The PDK used here is IHP SG13G2 with a modified .lib file: the timing, capacitance and power values were changed, while the .lef, .gds and wire RC files are unchanged. All results below are for the modified .lib, and differ from what the original PDK gives.

[src/rtl/keyboard_pkg.sv]
// Shared definitions for the keyboard mode sources and speaker arbiter:
// mode codes, source indices, arbiter state encoding and small helpers.
package keyboard_pkg;

  localparam logic [1:0] MODE_FREE  = 2'd0;
  localparam logic [1:0] MODE_AUTO  = 2'd1;
  localparam logic [1:0] MODE_LEARN = 2'd2;

  localparam int SRC_FREE  = 0;
  localparam int SRC_AUTO  = 1;
  localparam int SRC_LEARN = 2;
  localparam int NUM_SRC   = 3;

  typedef enum logic [1:0] {
    ST_ACTIVE   = 2'd0,
    ST_STOP_REQ = 2'd1,
    ST_GUARD    = 2'd2,
    ST_GRANT    = 2'd3
  } arb_state_t;

  function automatic logic [1:0] decode_mode(
    input logic [2:0] sel
  );
    logic [1:0] m;
    m = MODE_FREE;
    unique case (1'b1)
      (sel == 3'd1): m = MODE_AUTO;
      (sel == 3'd2): m = MODE_LEARN;
      default:       m = MODE_FREE;
    endcase
    return m;
  endfunction

  function automatic logic [NUM_SRC-1:0] mode_onehot(
    input logic [1:0] m
  );
    logic [NUM_SRC-1:0] oh;
    oh = '0;
    unique case (1'b1)
      (m == MODE_AUTO):  oh[SRC_AUTO]  = 1'b1;
      (m == MODE_LEARN): oh[SRC_LEARN] = 1'b1;
      default:           oh[SRC_FREE]  = 1'b1;
    endcase
    return oh;
  endfunction

  function automatic logic mode_bit(
    input logic [NUM_SRC-1:0] v,
    input logic [1:0]         m
  );
    logic b;
    b = 1'b0;
    unique case (1'b1)
      (m == MODE_AUTO):  b = v[SRC_AUTO];
      (m == MODE_LEARN): b = v[SRC_LEARN];
      default:           b = v[SRC_FREE];
    endcase
    return b;
  endfunction

endpackage

[src/rtl/mode_debouncer.sv]
// Synchronizes and debounces the raw mode switches into target_mode.
// Ports: clk, reset (async active-low), mode_select[2:0], target_mode[1:0].
module mode_debouncer
  import keyboard_pkg::*;
#(
  parameter int DEBOUNCE_CYCLES = 2_000_000
) (
  input  logic       clk,
  input  logic       reset,
  input  logic [2:0] mode_select,
  output logic [1:0] target_mode
);

  localparam int CW = $clog2(DEBOUNCE_CYCLES) + 1;
  localparam logic [CW-1:0] CNT_LAST =
    CW'(DEBOUNCE_CYCLES - 1);

  logic [2:0]    sync1;
  logic [2:0]    sync2;
  logic [1:0]    dec;
  logic [1:0]    dec_q;
  logic [CW-1:0] cnt;
  logic [CW-1:0] cnt_nxt;

  assign dec = decode_mode(sync2);

  // Accept on the edge where the run length reaches
  // its last count, so target follows 2 + N cycles
  // after the switch moves.
  always_comb begin
    cnt_nxt = cnt;
    if (dec != dec_q)
      cnt_nxt = '0;
    else if (cnt != CNT_LAST)
      cnt_nxt = cnt + CW'(1);
  end

  always_ff @(posedge clk or negedge reset) begin
    if (!reset) begin
      sync1       <= '0;
      sync2       <= '0;
      dec_q       <= MODE_FREE;
      cnt         <= '0;
      target_mode <= MODE_FREE;
    end else begin
      sync1 <= mode_select;
      sync2 <= sync1;
      dec_q <= dec;
      cnt   <= cnt_nxt;
      if (cnt_nxt == CNT_LAST)
        target_mode <= dec;
    end
  end

endmodule

[src/rtl/speaker_arbiter.sv]
// Glitch-free speaker ownership among free/auto/learn sources.
// Ports: clk, reset (async active-low), mode_select[2:0],
//   src_speaker[2:0], src_stop_ack[2:0] -> src_enable[2:0],
//   src_stop_req[2:0], speaker, current_mode[1:0], switching.
// Build option: SPEAKER_ARB_TIMEOUT_EN adds a stop-ack timeout.
module speaker_arbiter
  import keyboard_pkg::*;
#(
  parameter int DEBOUNCE_CYCLES = 2_000_000,
  parameter int GUARD_CYCLES    = 1_000_000,
  parameter int ACK_TIMEOUT     = 5_000_000
) (
  input  logic       clk,
  input  logic       reset,
  input  logic [2:0] mode_select,
  input  logic [2:0] src_speaker,
  input  logic [2:0] src_stop_ack,
  output logic [2:0] src_enable,
  output logic [2:0] src_stop_req,
  output logic       speaker,
  output logic [1:0] current_mode,
  output logic       switching
);

  if (DEBOUNCE_CYCLES < 1 || GUARD_CYCLES < 1 ||
      ACK_TIMEOUT < 1) begin : g_bad_param
    $error("speaker_arbiter: cycle params must be >= 1");
  end

  localparam int GW = $clog2(GUARD_CYCLES) + 1;
  localparam logic [GW-1:0] G_LAST =
    GW'(GUARD_CYCLES - 1);

  arb_state_t    state;
  arb_state_t    state_nxt;
  logic [1:0]    target_mode;
  logic [GW-1:0] guard_cnt;
  logic          ack_cur;
  logic          tmo_hit;

  mode_debouncer #(
    .DEBOUNCE_CYCLES(DEBOUNCE_CYCLES)
  ) u_deb (
    .clk        (clk),
    .reset      (reset),
    .mode_select(mode_select),
    .target_mode(target_mode)
  );

  assign ack_cur = mode_bit(src_stop_ack, current_mode);

`ifdef SPEAKER_ARB_TIMEOUT_EN
  localparam int TW = $clog2(ACK_TIMEOUT) + 1;
  localparam logic [TW-1:0] T_LAST =
    TW'(ACK_TIMEOUT - 1);

  logic [TW-1:0] tmo_cnt;

  always_ff @(posedge clk or negedge reset) begin
    if (!reset)
      tmo_cnt <= '0;
    else if (state_nxt != state)
      tmo_cnt <= '0;
    else if (state == ST_STOP_REQ && tmo_cnt != '1)
      tmo_cnt <= tmo_cnt + TW'(1);
  end

  assign tmo_hit = (tmo_cnt == T_LAST);
`else
  assign tmo_hit = 1'b0;
`endif

  always_ff @(posedge clk or negedge reset) begin
    if (!reset) begin
      state        <= ST_ACTIVE;
      current_mode <= MODE_FREE;
      guard_cnt    <= '0;
    end else begin
      state <= state_nxt;
      // Late target wins: a change made mid-switch
      // is what gets granted.
      if (state == ST_GRANT)
        current_mode <= target_mode;
      if (state_nxt != state)
        guard_cnt <= '0;
      else if (state == ST_GUARD && guard_cnt != '1)
        guard_cnt <= guard_cnt + GW'(1);
    end
  end

  always_comb begin
    state_nxt = state;
    unique case (state)
      ST_ACTIVE:
        if (target_mode != current_mode)
          state_nxt = ST_STOP_REQ;
      ST_STOP_REQ:
        if (ack_cur || tmo_hit)
          state_nxt = ST_GUARD;
      ST_GUARD:
        if (guard_cnt == G_LAST)
          state_nxt = ST_GRANT;
      ST_GRANT:
        state_nxt = ST_ACTIVE;
      default:
        state_nxt = ST_ACTIVE;
    endcase
  end

  always_comb begin
    src_enable   = '0;
    src_stop_req = '0;
    switching    = (state != ST_ACTIVE);
    unique case (state)
      ST_ACTIVE:
        src_enable = mode_onehot(current_mode);
      ST_STOP_REQ: begin
        src_enable   = mode_onehot(current_mode);
        src_stop_req = mode_onehot(current_mode);
      end
      ST_GRANT:
        src_enable = mode_onehot(target_mode);
      default: begin
        src_enable   = '0;
        src_stop_req = '0;
      end
    endcase
  end

  // Only an ACTIVE source reaches the pin, so every
  // other state drives silence one cycle later.
  always_ff @(posedge clk or negedge reset) begin
    if (!reset)
      speaker <= 1'b0;
    else
      speaker <= (state == ST_ACTIVE) &&
                 mode_bit(src_speaker, current_mode);
  end

endmodule

[config.mk]
export PLATFORM = ihp-sg13g2
export DESIGN_NAME = speaker_arbiter
export DESIGN_NICKNAME = d
export VERILOG_FILES = /design/src/rtl/keyboard_pkg.sv /design/src/rtl/mode_debouncer.sv /design/src/rtl/speaker_arbiter.sv
export SDC_FILE = /design/constraint.sdc
export NUM_CORES = 1
export LEC_CHECK = 0
export ABC_AREA = 1
export BUFFER_PORTS_ARGS = -buffer_cell sg13g2_buf_4
export CAP_MARGIN = 15
export CORE_MARGIN = 20
export CORE_UTILIZATION = 55
export CTS_BUF_LIST = sg13g2_buf_8
export CTS_CLUSTER_SIZE = 7
export DETAILED_ROUTE_END_ITERATION = 6
export LIB_FILES = /design/modified/sg13g2_stdcell_typ_1p20V_25C.lib
export PLACE_DENSITY = 0.78
export SLEW_MARGIN = 15
export SYNTH_ARGS = -nofsm -noshare
export SYNTH_HDL_FRONTEND = slang
export SYNTH_HIERARCHICAL = 1
export SYNTH_SLANG_ARGS = --single-unit
[constraint.sdc]
create_clock -name clk -period 2 [get_ports clk]
set_clock_uncertainty 0.05 [all_clocks]
set_input_delay 0.6 -clock clk [delete_from_list [all_inputs] [get_ports clk]]
set_output_delay 0.6 -clock clk [all_outputs]
set_load 0.02 [all_outputs]
[ihp-sg13g2_excerpts/config.mk]
# From ihp-sg13g2/config.mk (excerpt)
# The design's config.mk overrides what is set with ?=.
export DONT_USE_CELLS += \
sg13g2_lgcp_1 \
sg13g2_sighold \
sg13g2_slgcp_1 \
sg13g2_dfrbp_2
export IO_PLACER_V ?= Metal2
export IO_PLACER_H ?= Metal3
export CORE_MARGIN ?= 17.5
export PLACE_DENSITY ?= 0.65
export MIN_ROUTING_LAYER    ?= Metal2
export MAX_ROUTING_LAYER    ?= Metal5
[ihp-sg13g2_excerpts/tech.lef]
# From ihp-sg13g2/lef/sg13g2_tech.lef (excerpt)
LAYER Metal2
  TYPE ROUTING ;
  DIRECTION VERTICAL ;
  PITCH 0.48 ;
  WIDTH 0.20 ;
END Metal2
LAYER Metal3
  TYPE ROUTING ;
  DIRECTION HORIZONTAL ;
  PITCH 0.42 ;
  WIDTH 0.20 ;
END Metal3
LAYER Metal4
  TYPE ROUTING ;
  DIRECTION VERTICAL ;
  PITCH 0.48 ;
  WIDTH 0.20 ;
END Metal4
LAYER Metal5
  TYPE ROUTING ;
  DIRECTION HORIZONTAL ;
  PITCH 0.42 ;
  WIDTH 0.20 ;
END Metal5
# From ihp-sg13g2/lef/sg13g2_stdcell.lef (excerpt)
SITE CoreSite
  CLASS CORE ;
  SIZE 0.48 BY 3.78 ;
END CoreSite
[ihp-sg13g2_excerpts/setRC.tcl]
# From ihp-sg13g2/setRC.tcl (excerpt)
# kohm/um and pF/um, for estimates until the routed wires are extracted.
set_layer_rc -layer Metal2 -resistance 2.53519E-03 -capacitance 1.69121E-04
set_layer_rc -layer Metal3 -resistance 1.54329E-03 -capacitance 1.82832E-04
set_layer_rc -layer Metal4 -resistance 6.31424E-04 -capacitance 1.66454E-04
set_layer_rc -layer Metal5 -resistance 6.84051E-04 -capacitance 8.57431E-05
set_wire_rc -signal -resistance 2.07259E-03 -capacitance 1.73072E-04
set_wire_rc -clock -resistance 2.48603E-03 -capacitance 1.44812E-04
[ihp-sg13g2_excerpts/modified/cells.lib]
/* Modified .lib (not the original IHP SG13G2 values) */
/* Excerpt of the modified library that the flow read. Cells: for some kinds of gate, the type with
   the most instances after synthesis (run 1). It also covers part of the worst setup path after
   layout (run 1). Delay tables are given for some arcs of that path, cut to the rows and columns
   near its slews and loads. Where several tables fit an arc's edges, the slowest sets its delay;
   tables that set no delay on this path are left out. Further tables are examples, with their first
   few index points only. Other cells, attributes and tables are omitted. */
/* /design/modified/sg13g2_stdcell_typ_1p20V_25C.lib (modified) */
library (sg13g2_stdcell_typ_1p20V_25C) {
  delay_model : table_lookup;
  capacitive_load_unit (1,pf);
  leakage_power_unit : "1pW";
  time_unit : "1ns";
  voltage_unit : "1V";
  nom_voltage : 1.2;
  power_lut_template (POWER_7x7ds1) {
    variable_1 : input_transition_time;
    variable_2 : total_output_net_capacitance;
  }
  lu_table_template (TIMING_DELAY_7x7ds1) {
    variable_1 : input_net_transition;
    variable_2 : total_output_net_capacitance;
  }
  power_lut_template (passive_POWER_7x1ds1) {
    variable_1 : input_transition_time;
  }
  cell (sg13g2_a21oi_1) {
    area : 9.072;
    cell_leakage_power : 153.399;
    pin (Y) {
      direction : "output";
      function : "!((A1*A2)+B1)";
      max_capacitance : 0.3;
      internal_power () {
        related_pin : "B1";
        rise_power (POWER_7x7ds1) {
          index_1 ("0.0186, 0.0966, 0.174");
          index_2 ("0.001, 0.0234, 0.039");
          values ( \
            "0.00130082, 0.00156036, 0.00153642", \
            "0.00126634, 0.00141601, 0.00144387", \
            "0.00135567, 0.0013716, 0.00140612" \
          );
        }
      }
    }
    pin (A1) {
      direction : "input";
      capacitance : 0.00310434;
    }
    pin (A2) {
      direction : "input";
      capacitance : 0.00314097;
    }
    pin (B1) {
      direction : "input";
      capacitance : 0.00296464;
    }
  }
  cell (sg13g2_a21oi_2) {
    area : 14.5152;
    pin (Y) {
      direction : "output";
      function : "!((A1*A2)+B1)";
      max_capacitance : 0.6;
      timing () {
        related_pin : "B1";
        timing_sense : negative_unate;
        timing_type : combinational;
        when : "(A1 * !A2)";
        cell_fall (TIMING_DELAY_7x7ds1) {
          index_1 ("0.0186, 0.0966");
          index_2 ("0.001, 0.0468, 0.078");
          values ( \
            "0.0206418, 0.0761271, 0.111775", \
            "0.0406463, 0.123588, 0.162347" \
          );
        }
      }
    }
    pin (A1) {
      direction : "input";
      capacitance : 0.00598743;
    }
    pin (A2) {
      direction : "input";
      capacitance : 0.00626269;
    }
    pin (B1) {
      direction : "input";
      capacitance : 0.00580931;
    }
  }
  cell (sg13g2_and2_1) {
    area : 9.072;
    cell_leakage_power : 189.902;
    pin (X) {
      direction : "output";
      function : "(A*B)";
      max_capacitance : 0.3;
      timing () {
        related_pin : "A";
        timing_sense : positive_unate;
        timing_type : combinational;
        cell_rise (TIMING_DELAY_7x7ds1) {
          index_1 ("0.0186, 0.0966");
          index_2 ("0.001, 0.0234");
          values ( \
            "0.0616567, 0.125626", \
            "0.0915931, 0.156468" \
          );
        }
      }
    }
    pin (A) {
      direction : "input";
      capacitance : 0.00244086;
    }
    pin (B) {
      direction : "input";
      capacitance : 0.00243468;
    }
  }
  cell (sg13g2_buf_1) {
    area : 7.2576;
    cell_leakage_power : 125.761;
    pin (X) {
      direction : "output";
      function : "A";
      max_capacitance : 0.3;
      timing () {
        related_pin : "A";
        timing_sense : positive_unate;
        timing_type : combinational;
        cell_rise (TIMING_DELAY_7x7ds1) {
          index_1 ("0.0966, 0.174, 0.3294");
          index_2 ("0.001, 0.0234");
          values ( \
            "0.126121, 0.226827", \
            "0.157758, 0.259584", \
            "0.20202, 0.30811" \
          );
        }
      }
    }
    pin (A) {
      direction : "input";
      capacitance : 0.00187861;
    }
  }
  cell (sg13g2_dfrbpq_1) {
    area : 48.9888;
    cell_leakage_power : 847.457;
    pin (Q) {
      direction : "output";
      function : "IQ";
      max_capacitance : 0.3;
    }
    pin (CLK) {
      direction : "input";
      capacitance : 0.00246502;
      internal_power () {
        rise_power (passive_POWER_7x1ds1) {
          index_1 ("0.0186, 0.0966, 0.174");
          values ( \
            "0.0100526, 0.00970106, 0.00972508" \
          );
        }
      }
    }
    pin (D) {
      direction : "input";
      capacitance : 0.00126346;
    }
    pin (RESET_B) {
      direction : "input";
      capacitance : 0.00452713;
    }
    ff (IQ,IQN) {
      clear : "RESET_B'";
      clocked_on : "CLK";
      next_state : "D";
    }
  }
  cell (sg13g2_dfrbpq_2) {
    area : 50.8032;
    pin (Q) {
      direction : "output";
      function : "IQ";
      max_capacitance : 0.6;
      timing () {
        related_pin : "CLK";
        timing_sense : non_unate;
        timing_type : rising_edge;
        cell_rise (TIMING_DELAY_7x7ds1) {
          index_1 ("0.0186, 0.0966");
          index_2 ("0.001, 0.0468");
          values ( \
            "0.180877, 0.258385", \
            "0.22143, 0.298928" \
          );
        }
      }
    }
    pin (CLK) {
      direction : "input";
      capacitance : 0.00247336;
    }
    pin (D) {
      direction : "input";
      capacitance : 0.00126672;
    }
    pin (RESET_B) {
      direction : "input";
      capacitance : 0.00456634;
    }
    ff (IQ,IQN) {
      clear : "RESET_B'";
      clocked_on : "CLK";
      next_state : "D";
    }
  }
  cell (sg13g2_inv_1) {
    area : 5.4432;
    cell_leakage_power : 68.6735;
    pin (Y) {
      direction : "output";
      function : "!(A)";
      max_capacitance : 0.3;
    }
    pin (A) {
      direction : "input";
      capacitance : 0.00266673;
    }
  }
  cell (sg13g2_inv_8) {
    area : 18.144;
    pin (Y) {
      direction : "output";
      function : "!(A)";
      max_capacitance : 2.4;
      timing () {
        related_pin : "A";
        timing_sense : negative_unate;
        timing_type : combinational;
        cell_fall (TIMING_DELAY_7x7ds1) {
          index_1 ("0.0186, 0.0966");
          index_2 ("0.001, 0.1872, 0.312");
          values ( \
            "0.0165746, 0.075207, 0.111432", \
            "0.0323282, 0.122601, 0.162156" \
          );
        }
      }
    }
    pin (A) {
      direction : "input";
      capacitance : 0.0208792;
    }
  }
  cell (sg13g2_nand2_1) {
    area : 7.2576;
    cell_leakage_power : 89.3702;
    pin (Y) {
      direction : "output";
      function : "!(A*B)";
      max_capacitance : 0.3;
      internal_power () {
        related_pin : "B";
        rise_power (POWER_7x7ds1) {
          index_1 ("0.0186, 0.0966, 0.174");
          index_2 ("0.001, 0.0234, 0.039");
          values ( \
            "0.00122762, 0.00132047, 0.00130493", \
            "0.00113161, 0.0012348, 0.00123807", \
            "0.00120483, 0.00119599, 0.00121934" \
          );
        }
      }
    }
    pin (A) {
      direction : "input";
      capacitance : 0.00279935;
    }
    pin (B) {
      direction : "input";
      capacitance : 0.00288878;
    }
  }
  cell (sg13g2_nand3_1) {
    area : 9.072;
    pin (Y) {
      direction : "output";
      function : "!(A*B*C)";
      max_capacitance : 0.3;
      timing () {
        related_pin : "C";
        timing_sense : negative_unate;
        timing_type : combinational;
        cell_fall (TIMING_DELAY_7x7ds1) {
          index_1 ("0.0186, 0.0966");
          index_2 ("0.001, 0.0234, 0.039");
          values ( \
            "0.0737249, 0.248342, 0.368221", \
            "0.106932, 0.288654, 0.409176" \
          );
        }
      }
    }
    pin (A) {
      direction : "input";
      capacitance : 0.00279338;
    }
    pin (B) {
      direction : "input";
      capacitance : 0.00291921;
    }
    pin (C) {
      direction : "input";
      capacitance : 0.00288979;
    }
  }
  cell (sg13g2_nor2_1) {
    area : 7.2576;
    cell_leakage_power : 110.288;
    pin (Y) {
      direction : "output";
      function : "!(A+B)";
      max_capacitance : 0.3;
    }
    pin (A) {
      direction : "input";
      capacitance : 0.00270621;
    }
    pin (B) {
      direction : "input";
      capacitance : 0.00259796;
    }
  }
  cell (sg13g2_nor3_2) {
    area : 16.3296;
    pin (Y) {
      direction : "output";
      function : "!(A+B+C)";
      max_capacitance : 0.6;
      timing () {
        related_pin : "C";
        timing_sense : negative_unate;
        timing_type : combinational;
        cell_rise (TIMING_DELAY_7x7ds1) {
          index_1 ("0.0966, 0.174, 0.3294");
          index_2 ("0.001, 0.0468");
          values ( \
            "0.116806, 0.47517", \
            "0.140769, 0.526593", \
            "0.173692, 0.626317" \
          );
        }
      }
    }
    pin (A) {
      direction : "input";
      capacitance : 0.00512612;
    }
    pin (B) {
      direction : "input";
      capacitance : 0.0051191;
    }
    pin (C) {
      direction : "input";
      capacitance : 0.00495895;
    }
  }
  cell (sg13g2_o21ai_1) {
    area : 9.072;
    cell_leakage_power : 151.968;
    pin (Y) {
      direction : "output";
      function : "!((A1+A2)*B1)";
      max_capacitance : 0.3;
      timing () {
        related_pin : "A1";
        timing_sense : negative_unate;
        timing_type : combinational;
        cell_rise (TIMING_DELAY_7x7ds1) {
          index_1 ("0.0186, 0.0966, 0.174");
          index_2 ("0.001, 0.0234, 0.039");
          values ( \
            "0.100262, 0.33544, 0.496476", \
            "0.143022, 0.384048, 0.545508", \
            "0.170826, 0.425647, 0.587699" \
          );
        }
      }
    }
    pin (A1) {
      direction : "input";
      capacitance : 0.00323669;
    }
    pin (A2) {
      direction : "input";
      capacitance : 0.00320698;
    }
    pin (B1) {
      direction : "input";
      capacitance : 0.00308124;
    }
  }
  cell (sg13g2_xnor2_1) {
    area : 14.5152;
    pin (Y) {
      direction : "output";
      function : "!(A^B)";
      max_capacitance : 0.3;
      timing () {
        related_pin : "B";
        timing_sense : non_unate;
        timing_type : combinational;
        cell_rise (TIMING_DELAY_7x7ds1) {
          index_1 ("0.0186, 0.0966, 0.174");
          index_2 ("0.001, 0.0234, 0.039, 0.0648");
          values ( \
            "0.0504398, 0.192825, 0.289149, 0.448177", \
            "0.0807198, 0.231359, 0.327994, 0.487147", \
            "0.0997102, 0.268032, 0.365704, 0.524874" \
          );
        }
      }
    }
    pin (A) {
      direction : "input";
      capacitance : 0.00539692;
    }
    pin (B) {
      direction : "input";
      capacitance : 0.00488478;
    }
  }
  cell (sg13g2_xor2_1) {
    area : 14.5152;
    cell_leakage_power : 218.084;
    pin (X) {
      direction : "output";
      function : "(A^B)";
      max_capacitance : 0.3;
    }
    pin (A) {
      direction : "input";
      capacitance : 0.00551546;
    }
    pin (B) {
      direction : "input";
      capacitance : 0.00493019;
    }
  }
}
# results with the modified .lib
Word level (Yosys, flattened, before mapping)
Index checks and enable logic that the tools add are counted.
{ "word_totals": {"wordCells": 54, "reg_bits": 58} }
{ "classes": {"n_eq_ne": 16, "n_reduce_logical": 8, "n_mux": 19, "n_addsub": 2} }
{ "ops": {"columns": ["op", "count"], "rows": [
  ["22-bit 2-to-1 mux", 2],
  ["21-bit 2-to-1 mux", 2],
  ["22-bit by 1-bit adder with 22-bit output (second input constant)", 1],
  ["22-bit by 21-bit equality test with 1-bit output (second input constant)", 1],
  ["22-bit by 21-bit != test with 1-bit output (second input constant)", 1],
  ["21-bit by 1-bit adder with 21-bit output (second input constant)", 1],
  ["21-bit by 20-bit equality test with 1-bit output (second input constant)", 1],
  ["21-bit != test (second input constant)", 1],
  ["2-bit equality test (second input constant)", 4],
  ["2-bit case mux with 4 select lines", 1],
  ["2-bit by 1-bit equality test with 1-bit output (second input constant)", 3],
  ["1-bit 2-to-1 mux", 6],
  ["2-bit 2-to-1 mux", 3],
  ["2-bit != test", 3],
  ["3-bit case mux with 2 select lines", 1],
  ["2-bit OR reduction", 3],
  ["1-bit case mux with 2 select lines", 2],
  ["2-bit case mux with 2 select lines", 1],
  ["2-bit nonzero test", 2],
  ["3-bit by 1-bit equality test with 1-bit output (second input constant)", 1],
  ["3-bit by 2-bit equality test with 1-bit output (second input constant)", 1],
  ["3-bit 2-to-1 mux", 1],
  ["1-bit logical AND", 2],
  ["2-bit zero test", 1]
]} }

Longest topological paths before layout
Gate-level depths: netlist (run 1).
{ "logic_depth": {"ltp_word": 6, "depth_mapped": 18, "ltp_nobuf": 18} }

Cells and area by module
The synthesis (run 1) kept the hierarchy.
{ "modules_own_cells": {"columns": ["mod", "cells_each", "n_inst", "area_per_inst_um2", "seq_area_each_um2"], "rows": [
  ["speaker_arbiter", 196, 1, 2875.7, 1273.7],
  ["mode_debouncer", 173, 1, 2823.2, 1567.6]
]} }

Least setup slack after synthesis (run 1)
OpenSTA, ideal clock, no wires.
{ "synth_timing": {"kind": "register to register", "start": "reg guard_cnt[2]", "end": "reg guard_cnt[13]", "path_slack_ns": -0.139, "t_arrival_ns": 1.955, "stages_incl_launch_ff": 14, "synth_period_minus_slack_ns": 2.139, "required_ns": 1.816, "path_buffers": 1, "setup_ns": 0.134, "path_cell_list": "dfrbpq_1 -> and3_2 -> and4_2 -> and3_2 -> and3_2 -> and3_2 -> and3_1 -> and3_1 -> and3_2 -> nand4_1 -> a21oi_2 -> buf_8 -> nand2_2 -> nand2_2"} }
{ "synth_between": {"elab_chain_cells": 5, "word_cells_on_any_way": 10, "classes_between": "add/sub: 1; eq/ne: 3; mux: 4; reduce/logical: 2"} }
{ "synth_lines": {"columns": ["item", "line_no", "text"], "rows": [
  ["start: declaration", "speaker_arbiter.sv:37", "logic [GW-1:0] guard_cnt;"],
  ["start signal: assignment", "speaker_arbiter.sv:87", "guard_cnt <= guard_cnt + GW'(1);"],
  ["branches (longest 5 deep; another with 21-bit by 1-bit adder with 21-bit output)", null, null]
]} }
Several ways; the timed one is not identified. The select of a mux whose other input is x is not followed.
A chain may end at the register's enable or synchronous reset.

Final worst setup path (run 1)
{ "layout_timing": {"start": "reg guard_cnt[19]", "end": "reg guard_cnt[19]"} }
Same word-level chain as after synthesis.

Cells and area after synthesis (run 1), for the excerpt's cell types
{ "synth_cells_by_type": {"columns": ["cell_type", "count", "total_area_um2"], "rows": [
  ["dfrbpq_1", 58, 2841.4],
  ["inv_1", 42, 228.6],
  ["nand2_1", 41, 297.6],
  ["nand3_1", 32, 290.3],
  ["nor2_1", 32, 232.2],
  ["a21oi_1", 31, 281.2],
  ["and2_1", 15, 136.1],
  ["xor2_1", 11, 159.7],
  ["xnor2_1", 10, 145.2],
  ["o21ai_1", 4, 36.3],
  ["buf_1", 4, 29.0],
  ["a21oi_2", 2, 29.0],
  ["nor3_2", 1, 16.3],
  ["types not in the excerpt (16)", 86, 976.1],
  ["total", 369, 5699.0]
]} }

Slew, load and delay along the final worst setup path (run 1)
Loads are pin plus wire capacitance. Wire resistance can move a delay away from a plain table lookup.
{ "layout_path_start": {"kind": "register to register", "launch_clock_arrival_ns": 0.3394} }
{ "layout_arcs": {"columns": ["cell_type", "arc", "edge_in_out", "wire_delay_in_ns", "input_slew_ns", "load_pF", "cell_delay_ns", "out_arrival_ns"], "rows": [
  ["dfrbpq_2", "CLK -> Q", "rise -> rise", 0.0000, 0.0424, 0.0147, 0.2164, 0.5558],
  ["nand3_1", "C -> Y", "rise -> fall", 0.0001, 0.0465, 0.0126, 0.1771, 0.7330],
  ["nor3_2", "C -> Y", "fall -> rise", 0.0003, 0.1605, 0.0111, 0.2202, 0.9535],
  ["nand3_1", "A -> Y", "rise -> fall", 0.0002, 0.2013, 0.0121, 0.2257, 1.1794],
  ["nor4_2", "D -> Y", "fall -> rise", 0.0002, 0.1863, 0.0051, 0.2226, 1.4023],
  ["a22oi_1", "B2 -> Y", "rise -> fall", 0.0000, 0.2086, 0.0036, 0.0976, 1.5000],
  ["nor2b_2", "B_N -> Y", "fall -> fall", 0.0000, 0.0859, 0.0134, 0.1985, 1.6985],
  ["xnor2_1", "B -> Y", "fall -> rise", 0.0002, 0.0873, 0.0341, 0.2927, 1.9915],
  ["buf_1", "A -> X", "rise -> rise", 0.0003, 0.3256, 0.0126, 0.2555, 2.2472],
  ["buf_8", "A -> X", "rise -> rise", 0.0003, 0.1006, 0.0536, 0.1756, 2.4231],
  ["inv_8", "A -> Y", "rise -> fall", 0.0011, 0.0629, 0.0250, 0.0353, 2.4596],
  ["nand2_2", "B -> Y", "fall -> rise", 0.0001, 0.0234, 0.0098, 0.0502, 2.5099],
  ["a21oi_2", "B1 -> Y", "rise -> fall", 0.0001, 0.0734, 0.0046, 0.0406, 2.5505]
]} }
{ "layout_path_end": {"t_arrival_ns": 2.5506, "required_ns": 2.1625, "path_slack_ns": -0.3881} }

# results with the modified .lib
==> results of run 1 <==
==> registers in the layout, indices dropped and copies added (netlist names) <==
name and flops:
u_deb/sync1 3, u_deb/sync2 3, u_deb/target_mode 2, speaker 1, state 2, guard_cnt 21, u_deb/cnt 22, current_mode 2
u_deb/dec_q 2
==> synth_stat cells, drive strengths merged <==
master  instances  area share [%]
inv            42             4.0
and2           15             2.4
a221oi          1            0.25
nor3           12             2.0
nor4            1            0.19
a22oi           2            0.38
nand2b          5            0.80
a21oi          33             5.4
nand3b          2            0.45
dfrbpq         58              50
o21ai           4            0.64
nor2b           3            0.48
and4            3            0.80
nand4           4            0.76
xor2           11             2.8
nand2          69              11
nor2           36             4.8
xnor2          10             2.5
and3           19             4.2
nand3          32             5.1
buf             7             1.4
==> worst reg2reg max path: stages, from the launching register on <==
cell and delay (ns):
dfrbpq_2 0.22, nand3_1 0.18, nor3_2 0.22, nand3_1 0.23
nor4_2 0.22, a22oi_1 0.10, nor2b_2 0.20, xnor2_1 0.29
buf_1 0.26, buf_8 0.18, inv_8 0.04, nand2_2 0.05
a21oi_2 0.04
==> through the flow <==
step / setup TNS, ns / std cells
2_1_floorplan: -2.21 / 369
3_3_place_gp: -3.20 / 487
3_5_place_dp: -4.11 / 487
4_1_cts: -3.32 / 552
5_1_grt: -12.09 / 575
6_report: -8.20 / 575
==> where the power goes <==
| part | switching, mW | total (mW) | internal [mW] |
|---|---|---|---|
| Sequential | 0.00790 | 1.43 | 1.42 |
| Clock | 0.307 | 0.695 | 0.388 |
| Combinational | 0.0915 | 0.141 | 0.0495 |
==> worst min-delay path by stage <==
stage / end / slack [ns] / from
6_report: u_deb/sync2[0] / 0.16 / u_deb/sync1[0]
5_1_grt: u_deb/sync2[0] / 0.16 / u_deb/sync1[0]
4_1_cts: u_deb/sync2[1] / 0.16 / u_deb/sync1[1]
3_5_place_dp: u_deb/sync2[0] / 0.15 / u_deb/sync1[0]
2_1_floorplan: u_deb/sync2[0] / 0.15 / u_deb/sync1[0]
3_3_place_gp: u_deb/sync2[2] / 0.15 / u_deb/sync1[2]
==> layout by cell type (no fill, tap or decap), types with 2 or more instances in the layout <==
| cell | count |
|---|---|
| nor3_2 | 6 |
| o21ai_1 | 4 |
| buf_4 | 19 |
| nand3b_1 | 2 |
| buf_2 | 12 |
| nand2_2 | 46 |
| inv_8 | 2 |
| inv_2 | 8 |
| nand4_1 | 4 |
| inv_1 | 37 |
| buf_8 | 26 |
| and3_2 | 10 |
| xnor2_1 | 10 |
| nor2_2 | 14 |
| xor2_1 | 11 |
| a22oi_1 | 2 |
| and4_1 | 2 |
| and2_1 | 14 |
| nand2b_1 | 5 |
| nand3_1 | 32 |
| nor3_1 | 6 |
| dfrbpq_2 | 7 |
| a21oi_1 | 22 |
| buf_1 | 150 |
| nor2_1 | 22 |
| a21oi_2 | 11 |
| nand2_1 | 23 |
| and3_1 | 9 |
| nor2b_2 | 2 |
| dfrbpq_1 | 51 |
==> kinds of logic after synthesis <==
group           after synthesis  synth area share (%)
simple gates                201                  32.6
flops                        58                  49.9
buf+inv                      49                  5.44
compound gates               40                  6.72
xor+xnor                     21                  5.35
==> layer usage <==
metal | global-route usage (%) | part of all wire (%) | up-vias
Metal1 | - | - | 1669
Metal2 | 20.5 | 52 | 1671
Metal3 | 11.3 | 38 | 208
Metal4 | 0.589 | 9.1 | 0
Metal5 | 0 | 0 | -
==> layout make-up <==
type	instances	share of cell area [%]
clock inverters	6	0.408
clock buffers	17	5.01
inverters	42	3.42
multi-input cells	262	34.4
repair buffers	190	21.1
flip-flops and latches	58	35.7
==> timing repair <==
action                                  4_1_cts  5_1_grt
gates resized for setup                      28       60
pin swaps                                    18       21
endpoints found under the setup margin       28       38
setup buffers                                42       33
==> key figures, run 1 <==
Status
  • Outcome: finished, violations left
  • Failing checks: max-fanout violations, negative setup slack

Clocking
  • CTS H-Tree Depth: 4
  • Skew-Pair Late Insertion Delay: 0.34 ns
  • Reg clk slew, reported paths: 0.04 ns
  • Num CTS Buffers: 17
  • CTS max path bufs: 2
  • Hold-fix buffers, CTS: 0
  • CTS root buffer: buf_8
  • Sink Count: 58
  • CTS tree: done

Yosys
  • Synth cell types: 29
  • Seq/Total Area, Yosys: 49.9%
  • Yosys reg bits: 58
  • Post-Syn Nets: 380
  • Cells after synthesis: 369
  • Cell Area, Synth: 0.00570 mm2
  • Yosys warnings: 4
  • Mapped Avg Cell Area: 15.4 um2

Pwr
  • Power Density: 283 mW/mm2
  • Peak supply drop: 6730 uV
  • Pleak: 238 nW
  • Power Total: 2.27 mW

Route
  • Via density: 6.17
  • Drt initial violations: 333
  • Metal3 wire length: 5090 um
  • Wire length on Metal2: 6950 um
  • DRC viols: 0
  • Via count: 3548
  • Final ANT Viol Nets: 0
  • Final wirelength: 13300 um
  • Detailed Routing Iterations Pass 1: 5
  • Routed wl Metal4: 1210 um
  • DR WL/cell: 23.1 um

Timing
  • Max-slew headroom: 86.1%
  • Final min period: 2.39 ns
  • Slew Limit Fails: 0
  • Worst-case hold slack: 0.161 ns
  • Max-fanout violation count: 1
  • Crit share post-route: 119%
  • Final setup viols: 29
  • Measured slew at the worst slew-check pin: 0.348 ns
  • Fin. Hold Viols: 0
  • RSZ-0062 raised after global routing: true
  • Post-route worst setup slack: -0.388 ns
  • Max Clk Rate: 419 MHz

Floorplanning
  • Die height: 142 um
  • IO Pins: 21
  • N_taps: 0
  • Initial Util: 57.3%
  • Num rows: 26
  • Full die area: 0.0201 mm2
  • Total core area: 0.00995 mm2
  • Die width: 142 um

Final layout
  • Fillers: 367
  • Inserted Diodes: 0
  • Synth-to-Final Area Change: 40.4%
  • Fraction of layout cells with a size suffix above 1: 29.0%
  • Multi-input logic area: 0.00275 mm2
  • Cell area after layout: 0.00800 mm2
  • FF/Latch Area: 0.00285 mm2
  • Final Core Density: 80.4%
  • Final net count: 582

Setup path
  • Top Family by Delay on Critical Path: simple AND/OR/NAND/NOR gates
  • Worst r2r src: guard_cnt[19]
  • Levels on crit path: 12
  • Critical-path cell list: nand3_1 -> nor3_2 -> nand3_1 -> nor4_2 -> a22oi_1 -> nor2b_2 -> xnor2_1 -> buf_1 -> buf_8 -> inv_8 -> nand2_2 -> a21oi_2
  • Slowest stage delay, CP: 0.29 ns
  • CP Class: reg2reg
  • Worst Path Buf+Inv: 3
  • Crit path to: guard_cnt[19]
  • CP endpoint kind: flop
  • Critical Path AT: 2.55 ns
  • Worst EP required: 2.16 ns
  • Startpoint types: flop
  • R2r endpoint: guard_cnt[19]
  • CP Max Fanout: 7
  • CP Launch Point: guard_cnt[19]
  • Crit-path slowest cell: xnor2_1
  • Reg2Reg Depth: 12
  • R2R setup slack: -0.39 ns
  • Crit path top cell by count: nand3_1

Run
  • Max Cap Viol: 0

Placement
  • Placed Area: 0.00669 mm2
  • Port-buffer cells: 20
  • RD Place Congestion: 0.480
  • HPWL after DPL: 7640 um
  • Place WS: -0.223 ns

Hold path
  • Hold path depth: 0
  • Min-Delay Path Class: reg2reg

Global route
  • All-Layer GR Usage: 7.77%
  • Overflow after GRT: 0
  • Largest net degree at the start of global routing: 17
  • Initial antenna violation count: 0
  • First-pass GRT wire length: 17600 um
  • Number of global-route vias before repair: 3027
(Power assumes the default switching activity.)
==> run 2, diff against run 1 <==
--- a/config.mk
+++ b/config.mk
@@ -8,6 +8,7 @@
 export ABC_AREA = 1
 export BUFFER_PORTS_ARGS = -buffer_cell sg13g2_buf_4
 export CAP_MARGIN = 15
+export CORE_ASPECT_RATIO = 1.4
 export CORE_MARGIN = 20
 export CORE_UTILIZATION = 55
 export CTS_BUF_LIST = sg13g2_buf_8
# results with the modified .lib
==> key figures, run 2 (synthesis gave the netlist of run 1 again) <==
Route
  • Max Used Layer: Metal4
  • Final ANT Viol Nets: 0
  • Wire length on Metal2: 7610 um
  • Metal3 wire length: 3670 um
  • Drt initial violations: 209
  • Final wirelength: 12000 um
  • Routed wl Metal4: 761 um
  • Detailed Routing Iterations Pass 1: 4
  • DR WL/cell: 21.7 um
  • DRC viols: 0
  • Via count: 3223
  • Via density: 5.80

Setup path
  • Worst Path Buf+Inv: 2
  • Levels on crit path: 12
  • Slowest stage delay, CP: 0.27 ns
  • Critical Path AT: 2.57 ns
  • Top Family by Delay on Critical Path: simple AND/OR/NAND/NOR gates
  • Critical-path cell list: inv_2 -> nand3_1 -> nor3_2 -> nand3_1 -> nor4_2 -> a22oi_1 -> nor2b_2 -> xnor2_1 -> buf_2 -> nor3_1 -> nand3_1 -> nand2_2
  • Worst EP required: 2.15 ns
  • R2R setup slack: -0.42 ns
  • Reg2Reg Depth: 12
  • CP Max Fanout: 4
  • Crit-path slowest cell: nor4_2
  • CP Class: reg2reg
  • Startpoint types: flop
  • Crit path top cell by count: nand3_1
  • CP endpoint kind: flop

Global route
  • Initial antenna violation count: 0
  • First-pass GRT wire length: 18100 um
  • All-Layer GR Usage: 7.93%
  • Number of global-route vias before repair: 3003
  • Largest net degree at the start of global routing: 17
  • Overflow after GRT: 0

Run
  • Max Cap Viol: 0

Timing
  • Fin. Hold Viols: 0
  • Max Clk Rate: 414 MHz
  • Worst-case hold slack: 0.162 ns
  • Slew Limit Fails: 0
  • Measured slew at the worst slew-check pin: 0.314 ns
  • Final setup viols: 26
  • RSZ-0062 raised after global routing: true
  • Final min period: 2.42 ns
  • Accumulated negative setup slack: -7.03 ns
  • Max-fanout violation count: 1
  • Crit share post-route: 121%
  • Post-route worst setup slack: -0.416 ns
  • Max-slew headroom: 87.5%

Final layout
  • Biggest register: u_deb/cnt
  • Fillers: 382
  • Inserted Diodes: 0
  • Commonest cells after routing, fill and taps aside: 131 x buf_1, 50 x dfrbpq_1, 45 x nand2_2
  • Fraction of layout cells with a size suffix above 1: 28.4%
  • Final Core Density: 78.7%
  • Synth-to-Final Area Change: 38.3%
  • Largest registers: u_deb/cnt x22, guard_cnt x21
  • Max FFs per register: 22
  • Final net count: 563
  • Cell area after layout: 0.00788 mm2
  • Most common cell after layout, fill and taps aside: buf_1

Clocking
  • CTS max path bufs: 2
  • CTS tree: done
  • CTS root buffer: buf_8
  • CTS H-Tree Depth: 4
  • Sink Count: 58
  • Skew-Pair Late Insertion Delay: 0.34 ns
  • Num CTS Buffers: 17
  • Reg clk slew, reported paths: 0.04 ns
  • Hold-fix buffers, CTS: 0

Status
  • Failing checks: max-fanout violations, negative setup slack
  • Outcome: finished, violations left

Pwr
  • Pleak: 250 nW
  • Power Density: 283 mW/mm2
  • Power Total: 2.23 mW
  • Peak supply drop: 4880 uV

Floorplanning
  • Die width: 126 um
  • Total core area: 0.0100 mm2
  • Full die area: 0.0202 mm2
  • IO Pins: 21
  • N_taps: 0
  • Initial Util: 56.9%
  • Die height: 160 um
  • Num rows: 31

Hold path
  • Min-Delay Path Class: reg2reg
  • Hold path depth: 0

Placement
  • Port-buffer cells: 20
  • HPWL after DPL: 7650 um
  • RD Place Congestion: 0.462
  • Placed Area: 0.00672 mm2
## run 2: path summary, 6_finish.rpt
kind                           startpoint        endpoint
min in group asynchronous           reset   guard_cnt[16]
min                        u_deb/sync1[0]  u_deb/sync2[0]
max in group asynchronous           reset   guard_cnt[10]
max                         guard_cnt[20]   guard_cnt[17]
min reg2reg                u_deb/sync1[0]  u_deb/sync2[0]
max reg2reg                 guard_cnt[20]   guard_cnt[17]
## run 2: final cells by class
cell class / count / area (um2) / share of cell area [%]
Clock inverter: 6 / 32.7 / 0.414
Clock buffer: 17 / 401 / 5.09
Multi-Input combinational cell: 262 / 2720 / 34.5
Timing Repair Buffer: 171 / 1620 / 20.6
Sequential cell: 58 / 2860 / 36.2
Inverter: 42 / 254 / 3.22
## run 2: worst reg2reg max path, stage delays in order, from the launching register on
cell and delay, ns:
dfrbpq_2 0.21, inv_2 0.03, nand3_1 0.10, nor3_2 0.15, nand3_1 0.17, nor4_2 0.27
a22oi_1 0.17, nor2b_2 0.23, xnor2_1 0.19, buf_2 0.22, nor3_1 0.24, nand3_1 0.17
nand2_2 0.07
## run 2: layer usage
layer,GRT usage (%),vias to the layer above
Metal1,-,1634
Metal2,24.3,1453
Metal4,0.138,0
Metal5,0,-
Metal3,9.12,136
## run 2: per-stage QoR
stage	setup WS [ns]	instances
floorplan	-0.139	369
global placement	-0.296	491
detailed placement	-0.267	491
CTS	-0.151	538
global route	-0.543	556
finish	-0.416	556
## run 2: what timing repair did
item,4_1_cts,5_1_grt
pin swaps,14,18
setup buffers,24,19
setup endpoints to repair,28,34
resized for setup,42,39
gates cloned,0,0
## run 2: power breakdown
group | internal, mW | total (mW) | switching, mW
clock | 0.388 | 0.701 | 0.313
sequential | 1.43 | 1.43 | 0.00905
combinational | 0.0316 | 0.0920 | 0.0603
==> run 3, diff against run 2 <==
--- a/config.mk
+++ b/config.mk
@@ -8,14 +8,13 @@
 export ABC_AREA = 1
 export BUFFER_PORTS_ARGS = -buffer_cell sg13g2_buf_4
 export CAP_MARGIN = 15
-export CORE_ASPECT_RATIO = 1.4
 export CORE_MARGIN = 20
-export CORE_UTILIZATION = 55
+export CORE_UTILIZATION = 61
 export CTS_BUF_LIST = sg13g2_buf_8
 export CTS_CLUSTER_SIZE = 7
 export DETAILED_ROUTE_END_ITERATION = 6
 export LIB_FILES = /design/modified/sg13g2_stdcell_typ_1p20V_25C.lib
-export PLACE_DENSITY = 0.78
+export PLACE_DENSITY = 0.82
 export SLEW_MARGIN = 15
 export SYNTH_ARGS = -nofsm -noshare
 export SYNTH_HDL_FRONTEND = slang
==> constraint.sdc (replaced) <==
create_clock -name clk -period 2.7 [get_ports clk]
set_clock_uncertainty 0.05 [all_clocks]
set_input_delay 0.81 -clock clk [delete_from_list [all_inputs] [get_ports clk]]
set_output_delay 0.81 -clock clk [all_outputs]
set_load 0.02 [all_outputs]
# results with the modified .lib
==> key figures, run 3 (synthesis gave the netlist of run 1 again) <==
Status
  • Outcome: finished, violations left
  • Failing checks: max-fanout violations

Setup path
  • Critical Path AT: 2.73 ns
  • CP Max Fanout: 8
  • Worst EP required: 2.87 ns
  • CP endpoint kind: flop
  • Worst Path Buf+Inv: 2
  • Worst r2r src: guard_cnt[2]
  • R2r endpoint: guard_cnt[2]
  • Critical-path cell list: and3_2 -> and4_2 -> and3_2 -> and3_2 -> and3_2 -> and3_1 -> and3_1 -> and3_2 -> nand4_1 -> buf_1 -> buf_1 -> nand2_2 -> nand2b_1 -> and2_1
  • Startpoint types: flop
  • CP Class: reg2reg
  • Reg2Reg Depth: 14
  • Levels on crit path: 14
  • Top Family by Delay on Critical Path: simple AND/OR/NAND/NOR gates
  • Slowest stage delay, CP: 0.28 ns
  • R2R setup slack: 0.14 ns
  • Crit-path slowest cell: buf_1
  • Crit path top cell by count: and3_2

Pwr
  • Sw frac: 16.4%
  • Power Density: 249 mW/mm2
  • Sequential share of power: 65.5%
  • Pleak: 227 nW
  • Combinational power share: 3.0%
  • Clock share of power: 31.4%
  • Peak supply drop: 1670 uV
  • Int Power: 1.36 mW
  • Sw Pwr: 0.267 mW

Timing
  • Max-fanout violation count: 1
  • Fin. Hold Viols: 0
  • RSZ-0062 raised after global routing: false
  • Crit share post-route: 95.0%
  • Max-slew headroom: 86.4%
  • Measured slew at the worst slew-check pin: 0.340 ns
  • Max Clk Rate: 390 MHz
  • Slew Limit Fails: 0
  • Accumulated negative setup slack: 0 ns
  • Post-route worst setup slack: 0.135 ns
  • Final min period: 2.56 ns
  • Final setup viols: 0

Final layout
  • Commonest cells after routing, fill and taps aside: 58 x dfrbpq_1, 48 x inv_1, 41 x nand2_1
  • FF/Latch Area: 0.00284 mm2
  • Synth-to-Final Area Change: 14.6%
  • Most common cell after layout, fill and taps aside: dfrbpq_1
  • Biggest register: u_deb/cnt
  • Fillers: 389
  • Multi-input logic area: 0.00255 mm2
  • Largest registers: u_deb/cnt x22, guard_cnt x21
  • Fraction of layout cells with a size suffix above 1: 19.5%
  • Final net count: 438
  • Inserted Diodes: 0
  • Max FFs per register: 22

Global route
  • Initial antenna violation count: 0
  • First-pass GRT wire length: 14300 um
  • Overflow after GRT: 0
  • Number of global-route vias before repair: 2650
  • All-Layer GR Usage: 6.78%
  • Largest net degree at the start of global routing: 17

Floorplanning
  • Die height: 137 um
  • Num rows: 24
  • Full die area: 0.0187 mm2
  • Initial Util: 65.1%
  • Total core area: 0.00875 mm2
  • Die width: 137 um
  • N_taps: 0
  • IO Pins: 21

Placement
  • Place WS: 0.215 ns
  • RD Place Congestion: 0.459
  • Port-buffer cells: 20
  • HPWL after DPL: 6340 um

Clocking
  • Post-CTS Setup Inserts: 0
  • Sink Count: 58
  • CTS tree: done
  • CTS max path bufs: 2
  • Skew-Pair Late Insertion Delay: 0.34 ns
  • Reg clk slew, reported paths: 0.04 ns
  • Post-CTS resize count: 0
  • CTS root buffer: buf_8
  • Num CTS Buffers: 17
  • CTS H-Tree Depth: 4
  • Hold-fix buffers, CTS: 0

Route
  • Final wirelength: 8430 um
  • Via count: 2553
  • Drt initial violations: 160
  • Via density: 5.92
  • DRC viols: 0
  • DR WL/cell: 19.6 um
  • Final ANT Viol Nets: 0
  • Detailed Routing Iterations Pass 1: 4

Run
  • Max Cap Viol: 0

Hold path
  • Hold path depth: 0
  • Worst Hold Path EP: u_deb/sync2[2]
  • Min-Delay Path Class: reg2reg
  • Hold_sp: u_deb/sync1[2]
==> run 3: power by group through the flow <==
| stage | Combinational, mW | Sequential (mW) | Clock (mW) |
|---|---|---|---|
| final | 0.0495 | 1.06 | 0.510 |
| after CTS | 0.0502 | 1.06 | 0.522 |
| after detailed placement | 0.0498 | 1.08 | 0 |
| after global placement | 0.0487 | 1.08 | 0 |
| after global routing | 0.0560 | 1.06 | 0.554 |
| after floorplan | 0.0248 | 1.07 | 0 |
==> run 3: layer usage <==
layer / GRT usage, % / vias up / share of wire, % / routed length, um
Metal1: - / 1372 / - / -
Metal5: 0 / - / 0 / 0
Metal2: 16.2 / 1143 / 50 / 4250
Metal4: 0 / 0 / 2.5 / 214
Metal3: 11.5 / 38 / 47 / 3970
==> run 3: stage by stage <==
step	util (%)	cell area, um2	std cells	power (mW)	hold WS, ns
floorplan	-	5700	369	1.10	0.148
global placement	69.7	6100	408	1.12	0.153
detailed placement	69.7	6100	408	1.13	0.150
finish	74.6	6530	431	1.62	0.165
CTS	74.6	6530	431	1.64	0.164
global route	74.6	6530	431	1.68	0.170
==> run 3: worst max path at each step <==
stage	from	endpoint
final	guard_cnt[2]	guard_cnt[2]
after global routing	u_deb/cnt[15]	u_deb/target_mode[0]
after CTS	guard_cnt[2]	guard_cnt[2]
after detailed placement	src_stop_ack[0]	guard_cnt[14]
after global placement	src_stop_ack[0]	guard_cnt[14]
after floorplan	src_stop_ack[2]	guard_cnt[17]
==> run 3: worst reg2reg max path: stages, from the launching register on <==
cell      delay (ns)
dfrbpq_1        0.20
and3_2          0.16
and4_2          0.21
and3_2          0.16
and3_2          0.16
and3_2          0.15
and3_1          0.13
and3_1          0.13
and3_2          0.15
nand4_1         0.19
buf_1           0.28
buf_1           0.23
nand2_2         0.08
nand2b_1        0.10
and2_1          0.08
==> run 3: layout make-up <==
class	instances	share of cell area (%)
Timing Repair Buffer	46	7.36
Inverter	42	3.50
Clock inverter	6	0.500
Multi-Input combinational cell	262	39.0
Clock buffer	17	6.14
Sequential cell	58	43.5
